===== config.mk =====
export PLATFORM = ihp-sg13g2
export DESIGN_NAME = gpio_trace_capture
export DESIGN_NICKNAME = d
export VERILOG_FILES = /design/src/rtl/gpio_trace_pkg.sv /design/src/rtl/trace_fifo.sv /design/src/rtl/gpio_trace_capture.sv
export SDC_FILE = /design/constraint.sdc
export NUM_CORES = 2
export LEC_CHECK = 0
export BUFFER_PORTS_ARGS = -buffer_cell sg13g2_buf_2
export CAP_MARGIN = 20
export CORE_ASPECT_RATIO = 0.6
export CORE_UTILIZATION = 60
export DETAILED_ROUTE_END_ITERATION = 10
export PLACE_DENSITY = 0.78
export SYNTH_ARGS = -nofsm -noshare
export SYNTH_HDL_FRONTEND = slang
export SYNTH_SLANG_ARGS = --single-unit

===== constraint.sdc =====
create_clock -name clk -period 3.6 [get_ports clk]
set_input_delay 0.18 -clock clk [delete_from_list [all_inputs] [get_ports clk]]
set_output_delay 0.18 -clock clk [all_outputs]
set_load 0.03 [all_outputs]

===== src/rtl/gpio_trace_pkg.sv =====
// Shared types and constants for the GPIO trace capture block.
// trace_rec_t gives the record layout at the default bus/timestamp widths.
package gpio_trace_pkg;

  localparam int DROP_CNT_W = 16;
  localparam logic [DROP_CNT_W-1:0] DROP_MAX = '1;

  typedef struct packed {
    logic [31:0] ts;
    logic [43:0] out;
    logic [43:0] oeb;
    logic        baseline;
    logic        wrapped;
  } trace_rec_t;

endpackage


===== src/rtl/trace_fifo.sv =====
// Synchronous record FIFO with push/pop in the same cycle; the head is forced
// to zero while empty so the payload reads as zero after reset.
module trace_fifo #(
  parameter type T     = logic,
  parameter int  DEPTH = 16
) (
  input  logic clk,
  input  logic resetb_l,
  input  logic push_i,
  input  T     din_i,
  input  logic pop_i,
  output T     dout_o,
  output logic full_o,
  output logic empty_o
);

  localparam int AW = $clog2(DEPTH);

  logic [AW:0] wr_ptr_q, rd_ptr_q, count_q;
  T            mem_q [DEPTH];
  logic        do_push, do_pop;

  assign empty_o = (count_q == '0);
  assign full_o  = (wr_ptr_q[AW] != rd_ptr_q[AW]) &&
                   (wr_ptr_q[AW-1:0] == rd_ptr_q[AW-1:0]);
  assign do_pop  = pop_i && !empty_o;
  // A full FIFO still takes a push when a pop frees the head slot this cycle.
  assign do_push = push_i && (!full_o || do_pop);

  always_ff @(posedge clk or negedge resetb_l) begin
    if (!resetb_l) begin
      wr_ptr_q <= '0;
      rd_ptr_q <= '0;
      count_q  <= '0;
    end else begin
      if (do_push) wr_ptr_q <= wr_ptr_q + 1'b1;
      if (do_pop)  rd_ptr_q <= rd_ptr_q + 1'b1;
      case ({do_push, do_pop})
        2'b10:   count_q <= count_q + 1'b1;
        2'b01:   count_q <= count_q - 1'b1;
        default: count_q <= count_q;
      endcase
    end
  end

  always_ff @(posedge clk) begin
    if (do_push) mem_q[wr_ptr_q[AW-1:0]] <= din_i;
  end

  always_comb begin
    dout_o = '0;
    if (!empty_o) dout_o = mem_q[rd_ptr_q[AW-1:0]];
  end

endmodule


===== src/rtl/gpio_trace_capture.sv =====
// GPIO output monitor: samples {oeb,out} each enabled cycle, timestamps every
// change and queues it as a record drained over a valid/ready stream.
module gpio_trace_capture
  import gpio_trace_pkg::*;
#(
  parameter int WIDTH    = 44,
  parameter int TS_WIDTH = 32,
  parameter int DEPTH    = 16
) (
  input  logic                  clk,
  input  logic                  resetb_l,
  input  logic                  enable,
  input  logic                  clear,
  input  logic [WIDTH-1:0]      gpio_out,
  input  logic [WIDTH-1:0]      gpio_oeb,
  output logic                  rec_valid,
  input  logic                  rec_ready,
  output logic [TS_WIDTH-1:0]   rec_ts,
  output logic [WIDTH-1:0]      rec_out,
  output logic [WIDTH-1:0]      rec_oeb,
  output logic                  rec_baseline,
  output logic                  rec_wrapped,
  output logic                  overflow,
  output logic [DROP_CNT_W-1:0] drop_count
);

  typedef struct packed {
    logic [TS_WIDTH-1:0] ts;
    logic [WIDTH-1:0]    out;
    logic [WIDTH-1:0]    oeb;
    logic                baseline;
    logic                wrapped;
  } rec_t;

  logic [TS_WIDTH-1:0]   ts_q, cur_ts_q;
  logic [2*WIDTH-1:0]    cur_q, prev_q;
  logic                  samp_v_q, base_q, armed_q;
  logic                  wrap_pend_q, wrap_pend_d;
  logic                  overflow_q, overflow_d;
  logic [DROP_CNT_W-1:0] drop_cnt_q, drop_cnt_d;
  logic                  push_req, pop, drop, wrap_evt, full, empty;
  rec_t                  rec_in, rec_head;

  assign push_req = samp_v_q && (base_q || (cur_q != prev_q));
  assign pop      = !empty && rec_ready;
  assign drop     = push_req && full && !pop;
  assign wrap_evt = enable && (ts_q == '1);

  always_comb begin
    rec_in          = '0;
    rec_in.ts       = cur_ts_q;
    rec_in.out      = cur_q[WIDTH-1:0];
    rec_in.oeb      = cur_q[2*WIDTH-1:WIDTH];
    rec_in.baseline = base_q;
    rec_in.wrapped  = wrap_pend_q;

    // A wrap landing with a push belongs to the next record, not this one.
    wrap_pend_d = wrap_pend_q;
    if (wrap_evt)      wrap_pend_d = 1'b1;
    else if (push_req) wrap_pend_d = 1'b0;

    overflow_d = overflow_q;
    drop_cnt_d = drop_cnt_q;
    if (drop) begin
      overflow_d = 1'b1;
      if (clear)                         drop_cnt_d = DROP_CNT_W'(1);
      else if (drop_cnt_q != DROP_MAX)   drop_cnt_d = drop_cnt_q + 1'b1;
    end else if (clear) begin
      overflow_d = 1'b0;
      drop_cnt_d = '0;
    end
  end

  always_ff @(posedge clk or negedge resetb_l) begin
    if (!resetb_l) begin
      ts_q        <= '0;
      cur_ts_q    <= '0;
      cur_q       <= '0;
      prev_q      <= '0;
      samp_v_q    <= 1'b0;
      base_q      <= 1'b0;
      armed_q     <= 1'b1;
      wrap_pend_q <= 1'b0;
      overflow_q  <= 1'b0;
      drop_cnt_q  <= '0;
    end else begin
      samp_v_q <= enable;
      if (enable) begin
        cur_q    <= {gpio_oeb, gpio_out};
        cur_ts_q <= ts_q;
        ts_q     <= ts_q + 1'b1;
        base_q   <= armed_q;
        armed_q  <= 1'b0;
      end else begin
        armed_q  <= 1'b1;
      end
      if (samp_v_q) prev_q <= cur_q;
      wrap_pend_q <= wrap_pend_d;
      overflow_q  <= overflow_d;
      drop_cnt_q  <= drop_cnt_d;
    end
  end

  trace_fifo #(
    .T     (rec_t),
    .DEPTH (DEPTH)
  ) u_fifo (
    .clk      (clk),
    .resetb_l (resetb_l),
    .push_i   (push_req),
    .din_i    (rec_in),
    .pop_i    (rec_ready),
    .dout_o   (rec_head),
    .full_o   (full),
    .empty_o  (empty)
  );

  assign rec_valid    = !empty;
  assign rec_ts       = rec_head.ts;
  assign rec_out      = rec_head.out;
  assign rec_oeb      = rec_head.oeb;
  assign rec_baseline = rec_head.baseline;
  assign rec_wrapped  = rec_head.wrapped;
  assign overflow     = overflow_q;
  assign drop_count   = drop_cnt_q;

endmodule

===== ihp-sg13g2_excerpts/config.mk =====
# Some lines of ihp-sg13g2/config.mk
# A value set with ?= is a default, which the design's own settings replace.
export DONT_USE_CELLS += \
sg13g2_lgcp_1 \
sg13g2_sighold \
sg13g2_slgcp_1 \
sg13g2_dfrbp_2
export CORE_MARGIN ?= 17.5
export PLACE_DENSITY ?= 0.65
export MIN_ROUTING_LAYER    ?= Metal2
export MAX_ROUTING_LAYER    ?= Metal5

===== ihp-sg13g2_excerpts/tech.lef =====
# Some lines of ihp-sg13g2/lef/sg13g2_tech.lef
LAYER Metal2
  TYPE ROUTING ;
  DIRECTION VERTICAL ;
  PITCH 0.48 ;
  WIDTH 0.20 ;
END Metal2
LAYER Metal3
  TYPE ROUTING ;
  DIRECTION HORIZONTAL ;
  PITCH 0.42 ;
  WIDTH 0.20 ;
END Metal3
LAYER Metal4
  TYPE ROUTING ;
  DIRECTION VERTICAL ;
  PITCH 0.48 ;
  WIDTH 0.20 ;
END Metal4
LAYER Metal5
  TYPE ROUTING ;
  DIRECTION HORIZONTAL ;
  PITCH 0.42 ;
  WIDTH 0.20 ;
END Metal5
# Some lines of ihp-sg13g2/lef/sg13g2_stdcell.lef
SITE CoreSite
  CLASS CORE ;
  SIZE 0.48 BY 3.78 ;
END CoreSite

===== ihp-sg13g2_excerpts/setRC.tcl =====
# Some lines of ihp-sg13g2/setRC.tcl
# kohm/um and pF/um, for estimates until the routed wires are extracted.
set_layer_rc -layer Metal2 -resistance 2.53519E-03 -capacitance 1.69121E-04
set_layer_rc -layer Metal3 -resistance 1.54329E-03 -capacitance 1.82832E-04
set_layer_rc -layer Metal4 -resistance 6.31424E-04 -capacitance 1.66454E-04
set_layer_rc -layer Metal5 -resistance 6.84051E-04 -capacitance 8.57431E-05
set_wire_rc -signal -resistance 2.07259E-03 -capacitance 1.73072E-04
set_wire_rc -clock -resistance 2.48603E-03 -capacitance 1.44812E-04

===== ihp-sg13g2_excerpts/cells.lib =====
/* Parts of the Liberty data used for synthesis and timing (excerpt, values as in the source). It
   holds, for a selection of cell families, the type with the most total area after synthesis. Some
   cells of the worst setup path after synthesis are included. Some of that path's arcs have their
   delay table, in full. Everything else is left out. */
/* ihp-sg13g2/lib/sg13g2_stdcell_typ_1p20V_25C.lib */
library (sg13g2_stdcell_typ_1p20V_25C) {
  delay_model : table_lookup;
  capacitive_load_unit (1,pf);
  leakage_power_unit : "1pW";
  time_unit : "1ns";
  voltage_unit : "1V";
  input_threshold_pct_fall : 50;
  input_threshold_pct_rise : 50;
  nom_temperature : 25;
  nom_voltage : 1.2;
  output_threshold_pct_fall : 50;
  output_threshold_pct_rise : 50;
  slew_lower_threshold_pct_fall : 20;
  slew_lower_threshold_pct_rise : 20;
  slew_upper_threshold_pct_fall : 80;
  slew_upper_threshold_pct_rise : 80;
  operating_conditions (sg13g2_stdcell_typ_1p20V_25C) {
    process : 1;
    temperature : 25;
    voltage : 1.2;
  }
  lu_table_template (TIMING_DELAY_7x7ds1) {
    variable_1 : input_net_transition;
    variable_2 : total_output_net_capacitance;
  }
  cell (sg13g2_buf_8) {
    area : 23.5872;
    cell_leakage_power : 692.69;
    pin (X) {
      direction : "output";
      function : "A";
      max_capacitance : 2.4;
      timing () {
        related_pin : "A";
        timing_sense : positive_unate;
        timing_type : combinational;
        cell_rise (TIMING_DELAY_7x7ds1) {
          index_1 ("0.0186, 0.0966, 0.174, 0.3294, 0.6408, 1.263, 2.5074");
          index_2 ("0.001, 0.1872, 0.312, 0.5184, 0.864, 1.44, 2.4");
          values ( \
            "0.0558704, 0.128711, 0.172578, 0.244419, 0.365035, 0.565099, 0.898737", \
            "0.0936785, 0.167695, 0.211413, 0.283443, 0.403843, 0.604508, 0.938082", \
            "0.118276, 0.194256, 0.23788, 0.309986, 0.430223, 0.630608, 0.964049", \
            "0.153844, 0.234287, 0.277558, 0.348997, 0.468887, 0.668695, 1.00243", \
            "0.202884, 0.292883, 0.335451, 0.406911, 0.526009, 0.725633, 1.05896", \
            "0.269509, 0.377137, 0.419155, 0.489546, 0.608051, 0.806617, 1.13888", \
            "0.359444, 0.487487, 0.536873, 0.606497, 0.725066, 0.923544, 1.25452" \
          );
        }
      }
    }
    pin (A) {
      direction : "input";
      capacitance : 0.00856578;
      rise_capacitance : 0.00870885;
      fall_capacitance : 0.00842272;
    }
  }
  cell (sg13g2_dfrbpq_1) {
    area : 48.9888;
    cell_leakage_power : 510.516;
    pin (Q) {
      direction : "output";
      function : "IQ";
      max_capacitance : 0.3;
    }
    pin (CLK) {
      direction : "input";
      capacitance : 0.00276968;
      rise_capacitance : 0.00296935;
      fall_capacitance : 0.00253673;
    }
    pin (D) {
      direction : "input";
      capacitance : 0.00141962;
      rise_capacitance : 0.00140953;
      fall_capacitance : 0.00142972;
    }
    pin (RESET_B) {
      direction : "input";
      capacitance : 0.00508666;
      rise_capacitance : 0.00509659;
      fall_capacitance : 0.00507838;
    }
    ff (IQ,IQN) {
      clear : "RESET_B'";
      clocked_on : "CLK";
      next_state : "D";
    }
  }
  cell (sg13g2_mux2_1) {
    area : 18.144;
    cell_leakage_power : 246.339;
    pin (X) {
      direction : "output";
      function : "(!S*A0)+(S*A1)";
      max_capacitance : 0.3;
    }
    pin (A0) {
      direction : "input";
      capacitance : 0.00278055;
      rise_capacitance : 0.00282301;
      fall_capacitance : 0.00273808;
    }
    pin (A1) {
      direction : "input";
      capacitance : 0.00288461;
      rise_capacitance : 0.0029269;
      fall_capacitance : 0.00284232;
    }
    pin (S) {
      direction : "input";
      capacitance : 0.00505031;
      rise_capacitance : 0.00509659;
      fall_capacitance : 0.00500403;
    }
  }
  cell (sg13g2_nand4_1) {
    area : 10.8864;
    pin (Y) {
      direction : "output";
      function : "!(A*B*C*D)";
      max_capacitance : 0.3;
      timing () {
        related_pin : "D";
        timing_sense : negative_unate;
        timing_type : combinational;
        cell_fall (TIMING_DELAY_7x7ds1) {
          index_1 ("0.0186, 0.0966, 0.174, 0.3294, 0.6408, 1.263, 2.5074");
          index_2 ("0.001, 0.0234, 0.039, 0.0648, 0.108, 0.18, 0.3");
          values ( \
            "0.0829563, 0.26089, 0.383439, 0.585524, 0.924268, 1.4886, 2.429", \
            "0.108794, 0.289985, 0.412895, 0.615797, 0.954387, 1.51909, 2.45905", \
            "0.1265, 0.313436, 0.436884, 0.639755, 0.978807, 1.54337, 2.48389", \
            "0.15249, 0.354015, 0.480567, 0.684932, 1.02435, 1.58912, 2.53059", \
            "0.187634, 0.422377, 0.557601, 0.77073, 1.11463, 1.68012, 2.62139", \
            "0.228723, 0.531543, 0.685669, 0.918641, 1.28188, 1.86062, 2.80524", \
            "0.284925, 0.693449, 0.885356, 1.15815, 1.56272, 2.18255, 3.1595" \
          );
        }
      }
    }
    pin (A) {
      direction : "input";
      capacitance : 0.00287103;
      rise_capacitance : 0.00290247;
      fall_capacitance : 0.00283958;
    }
    pin (B) {
      direction : "input";
      capacitance : 0.00301034;
      rise_capacitance : 0.00310698;
      fall_capacitance : 0.00291369;
    }
    pin (C) {
      direction : "input";
      capacitance : 0.00302907;
      rise_capacitance : 0.00313842;
      fall_capacitance : 0.00291972;
    }
    pin (D) {
      direction : "input";
      capacitance : 0.00299934;
      rise_capacitance : 0.00312127;
      fall_capacitance : 0.00287742;
    }
  }
  cell (sg13g2_nor2b_1) {
    area : 9.072;
    cell_leakage_power : 130.258;
    pin (Y) {
      direction : "output";
      function : "!(A+!B_N)";
      max_capacitance : 0.3;
    }
    pin (A) {
      direction : "input";
      capacitance : 0.00292348;
      rise_capacitance : 0.00299738;
      fall_capacitance : 0.00284958;
    }
    pin (B_N) {
      direction : "input";
      capacitance : 0.00226593;
      rise_capacitance : 0.00229613;
      fall_capacitance : 0.00223574;
    }
  }
  cell (sg13g2_nor4_2) {
    area : 21.7728;
    pin (Y) {
      direction : "output";
      function : "!(A+B+C+D)";
      max_capacitance : 0.6;
      timing () {
        related_pin : "B";
        timing_sense : negative_unate;
        timing_type : combinational;
        cell_rise (TIMING_DELAY_7x7ds1) {
          index_1 ("0.0186, 0.0966, 0.174, 0.3294, 0.6408, 1.263, 2.5074");
          index_2 ("0.001, 0.0468, 0.078, 0.1296, 0.216, 0.36, 0.6");
          values ( \
            "0.106402, 0.381209, 0.565723, 0.870422, 1.38039, 2.23012, 3.64633", \
            "0.131772, 0.407908, 0.592791, 0.898184, 1.40872, 2.25888, 3.6756", \
            "0.148284, 0.429142, 0.614416, 0.91995, 1.43094, 2.28123, 3.69725", \
            "0.171035, 0.469407, 0.655678, 0.961455, 1.47611, 2.32276, 3.73989", \
            "0.198486, 0.541047, 0.735455, 1.04524, 1.55715, 2.40812, 3.82583", \
            "0.229612, 0.652975, 0.869757, 1.19948, 1.724, 2.5772, 3.99471", \
            "0.283305, 0.82364, 1.08197, 1.45514, 2.02385, 2.90841, 4.33699" \
          );
        }
      }
    }
    pin (A) {
      direction : "input";
      capacitance : 0.00575888;
      rise_capacitance : 0.00569235;
      fall_capacitance : 0.0058254;
    }
    pin (B) {
      direction : "input";
      capacitance : 0.00571716;
      rise_capacitance : 0.00569981;
      fall_capacitance : 0.0057345;
    }
    pin (C) {
      direction : "input";
      capacitance : 0.00567206;
      rise_capacitance : 0.00570015;
      fall_capacitance : 0.00564397;
    }
    pin (D) {
      direction : "input";
      capacitance : 0.00553397;
      rise_capacitance : 0.00571868;
      fall_capacitance : 0.00534926;
    }
  }
}

The excerpt's cells in the synthesized netlist
- cells by type (library cell ; number ; area (µm²)):
    dfrbpq_1 ; 2228 ; 109147.0
    mux2_1 ; 2165 ; 39281.8
    buf_8 ; 205 ; 4835.4
    nor2b_1 ; 190 ; 1723.7
    nand4_1 ; 46 ; 500.8
    nor4_2 ; 2 ; 43.5
    types not in the excerpt (29) ; 1549 ; 33426.6
    all cells ; 6385 ; 188958.8

Worst setup path after synthesis, arc by arc
OpenSTA, ideal clock, no wires.
- path type: register to register
- clock arrival at the launching flip-flop: 0.0000 ns
- arcs (library cell ; arc ; edge in and out ; input slew (ns) ; fanout ; load (pF) ; cell delay (ns) ; output arrival (ns)):
    dfrbpq_1 ; CLK to Q ; rise to rise ; 0.0000 ; 1 ; 0.0087 ; 0.1698 ; 0.1698
    buf_8 ; A to X ; rise to rise ; 0.0467 ; 4 ; 0.0144 ; 0.0748 ; 0.2445
    and4_1 ; B to X ; rise to rise ; 0.0221 ; 1 ; 0.0087 ; 0.1576 ; 0.4021
    buf_8 ; A to X ; rise to rise ; 0.0606 ; 5 ; 0.0177 ; 0.0828 ; 0.4849
    nand4_1 ; D to Y ; rise to fall ; 0.0244 ; 2 ; 0.0108 ; 0.1628 ; 0.6478
    nor4_2 ; B to Y ; fall to rise ; 0.1568 ; 4 ; 0.0133 ; 0.2200 ; 0.8677
    and3_1 ; C to X ; rise to rise ; 0.1785 ; 1 ; 0.0087 ; 0.1804 ; 1.0481
    buf_8 ; A to X ; rise to rise ; 0.0557 ; 3 ; 0.0107 ; 0.0777 ; 1.1258
    and3_2 ; B to X ; rise to rise ; 0.0208 ; 1 ; 0.0087 ; 0.1370 ; 1.2628
    buf_8 ; A to X ; rise to rise ; 0.0452 ; 4 ; 0.0145 ; 0.0741 ; 1.3368
    nand4_1 ; D to Y ; rise to fall ; 0.0221 ; 2 ; 0.0082 ; 0.1415 ; 1.4784
    xnor2_1 ; B to Y ; fall to fall ; 0.1325 ; 1 ; 0.0014 ; 0.1154 ; 1.5938
- arrival time: 1.5938 ns
- required time: 3.4773 ns
- path slack: 1.8835 ns

==> results.yml <==
outcome:
  status: "finished, final reports clean"
logic_synthesis:
  synth_area_leaders: "dfrbpq_1, mux2_1, mux4_1"
  synth_ff_type: "dfrbpq_1"
  synth_top_area_cell: "dfrbpq_1"
  syn_area_um2: 189000
  synth-seq-area-share_pct: 57.8
  synth.avg_cell_area_um2: 29.6
  ys_top_cells_by_count: "dfrbpq_1, mux2_1, mux4_1"
  netlist_instances: 6385
  synth.most_common_cell: "dfrbpq_1"
  synth_top_area_share_pct: 57.8
  ys_ff_latch: 2228
  yosysUniqueCellTypes: 35
  synth_warnings: 1
floorplan:
  core-area_um2: 312000
  initial_utilization_pct: 60.6
  nWellTaps: 0
  std_cell_rows: 114
  dieArea_um2: 357000
  dieWidth_um: 759
  ios: 233
  die_y_um: 470
min_path:
  hold_start: "rec_ready"
  holdPathEnd: "u_fifo.count_q[1]$_DFFE_PN0P_"
  min_path_cells: 4
  hold_class: "in2reg"
place:
  pre_cts_ws_ps: 432
  port_buffers: 232
  hpwlAfterDp_um: 277000
  gp_congestion: 0.505
worst_setup_path:
  worst_setup_path_end_kind: "primary output"
  regToRegSetupSlack_ps: 340
  critPathMaxFanout: 8
  critPathLaunchType: "register"
  slowest_stage: "buf_1"
  path_buf_inv: 5
  cpPeakStageDelay_ps: 560
  r2r-end: "u_fifo.mem_q[2][105]$_DFFE_PP_"
  crit_required_ps: 3420
  r2r_cells: 11
  arrival_ps: 3130
  worst-setup-path-type: "reg2out"
  critPathTopFamily: "buffers and inverters"
  r2r_start: "cur_q[32]$_DFFE_PN0P_"
  cp_cell_sequence: "buf_1, buf_1, buf_1, buf_1, mux4_1, nor2b_1, buf_2"
  crit_top_cell: "buf_1"
timing:
  finalMaxSlewViolations: 0
  max_freq_ghz: 0.302
  final.setup.worst_slack_ps: 287
  skew_ps: 21.1
  timing.slew.headroom_pct: 47.5
  setup_viol: 0
  hold_violations: 0
  fanout_violations: 0
  grt_setup_unrepaired: "false"
  finalCritPeriodShare_pct: 92.0
  fin_tns_setup_ps: 0
  fin_crit_ps: 3310
  tightest_slew_ps: 1320
clock_network:
  numCtsBuffers: 352
  cts_tree: "done"
  cts_buffer_depth: 4
  cts_sinks: 2228
  clk_latency_ps: 440
  clk_pin_slew_ps: 30
  cts_setup_buffers: 0
  cts_max_level: 6
  root_buffer: "buf_16"
pwr:
  ir_drop_mv: 12.3
  switchingPower_uw: 22100
  switching_share_pct: 22.4
  p_per_area_nw_per_um2: 446
  pwr-share-comb_pct: 26.5
  internal-power_uw: 76500
  leakagePower_uw: 7.56
  power_frac_clock_pct: 24.0
  power_frac_seq_pct: 49.5
cells_and_area:
  fin_nets: 9337
  drive_gt1_share_pct: 8.41
  area_delta_synth_final_pct: 17.2
grt:
  grt_pass1_wl_um: 541000
  grt_max_degree: 9
  grt_pass1_vias: 65284
  grtUsageTotal_pct: 13.0
  grt-ovfl-total: 0
  antenna_found_initial: 1
route:
  dr_total_vias: 59103
  wl_um: 371000
  drcViolationCount: 0
  first_pass_iters: 5
  drtIter0Drc: 2723
  post_drt_wl_per_cell_um: 39.9
  routed-wl-metal4_um: 6550
  wl_metal2_um: 187000
  dr_wl_metal3_um: 176000
  ant_nets: 0
  vias_per_cell: 6.37
job:
  drv_cap: 0
worst reg2reg max path: cells and delay by family, from the launching register on:
kind	cells	stage delay (ps)
buffers and inverters	4	1090
and+or+nand+nor	6	1640
muxes	1	200
DFF	1	190
power groups by stage:
| stage | sequential [uW] | clock (uW) | combinational [uW] |
|---|---|---|---|
| after floorplan | 47400 | 0 | 20800 |
| after global placement | 48700 | 0 | 25700 |
| after detailed placement | 49000 | 0 | 26000 |
| after CTS | 48800 | 23600 | 26300 |
| after global routing | 49500 | 24500 | 27700 |
| final | 48900 | 23600 | 26200 |
registers in the layout, summed over array words and instances, names as in the netlist:
signal / cells
u_fifo.count_q: 5
ts_q: 32
cur_q: 88
u_fifo.wr_ptr_q: 5
wrap_pend_q: 1
u_fifo.mem_q: 1952
prev_q: 88
drop_count: 16
cur_ts_q: 32
u_fifo.rd_ptr_q: 5
base_q: 1
armed_q: 1
samp_v_q: 1
overflow: 1
final cells by class:
type / count / area [um^2]
Timing Repair Buffer: 1297 / 11300
Tie cell: 1952 / 14200
Clock inverter: 1 / 10.9
Antenna cell: 1 / 5.44
Multi-Input combinational cell: 3388 / 68900
Sequential cell: 2228 / 109000
Inverter: 25 / 136
Fill cell: 11815 / 90400
Clock buffer: 393 / 17800
metal layers:
| layer | up-vias | track usage [%] | share of wire, % |
|---|---|---|---|
| Metal5 | - | 0.0113 | 0.088 |
| Metal4 | 43 | 0.237 | 1.8 |
| Metal3 | 945 | 22.8 | 48 |
| Metal2 | 28418 | 29.3 | 51 |
| Metal1 | 29697 | - | - |
how the worst max path moves through the flow:
stage | startpoint | endpoint | cells past startpoint
3_3_place_gp | cur_q[38]$_DFFE_PN0P_ | u_fifo.mem_q[2][4]$_DFFE_PP_ | 10
2_1_floorplan | ts_q[0]$_DFFE_PN0P_ | ts_q[31]$_DFFE_PN0P_ | 11
3_5_place_dp | cur_q[36]$_DFFE_PN0P_ | u_fifo.mem_q[2][3]$_DFFE_PP_ | 10
5_1_grt | u_fifo.rd_ptr_q[2]$_DFFE_PN0P_ | rec_oeb[33] | 7
6_report | u_fifo.rd_ptr_q[2]$_DFFE_PN0P_ | rec_oeb[33] | 7
4_1_cts | u_fifo.rd_ptr_q[2]$_DFFE_PN0P_ | rec_oeb[33] | 7
cell usage in the layout, fill, tap and decap left out, drive strengths merged, types with 9 or more instances in the layout:
cell type    count
and2            11
nand4           46
nor2b          190
mux2          2165
and4            12
buf           1600
mux4           610
nor4            55
nor2            24
dlygate4sd3     90
xnor2           52
tiehi         1952
nand2b          37
inv             26
nand2           29
a21oi            9
xor2            42
nor3            33
nand3           43
dfrbpq        2228
cells by family after synthesis:
group | count (synthesis) | share of synthesized area, %
flip-flops | 2228 | 57.8
AO/OA/AOI/OAI | 27 | 0.160
buffers and inverters | 768 | 5.78
XOR/XNOR | 94 | 0.722
multiplexers | 2775 | 33.1
AND/OR/NAND/NOR | 492 | 2.49
other | 1 | 0.00384
metrics by stage:
| step | hold slack (ps) | cells | power (uW) | utilization (%) | cell area [um^2] |
|---|---|---|---|---|---|
| 2_1_floorplan | 212 | 8336 | 68200 | - | 203000 |
| 3_3_place_gp | 245 | 8800 | 74400 | 64.8 | 202000 |
| 3_5_place_dp | 247 | 8800 | 75000 | 64.8 | 202000 |
| 4_1_cts | 13.0 | 9284 | 98700 | 71.0 | 222000 |
| 5_1_grt | 68.0 | 9284 | 102000 | 71.0 | 222000 |
| 6_report | 158 | 9285 | 98700 | 71.0 | 222000 |
what timing repair did:
action                                 4_1_cts  5_1_grt
hold buffers                                90        0
resized for setup                            0        0
endpoints found under the hold margin       96        0
No activity file was read; power rests on OpenSTA's default activity.
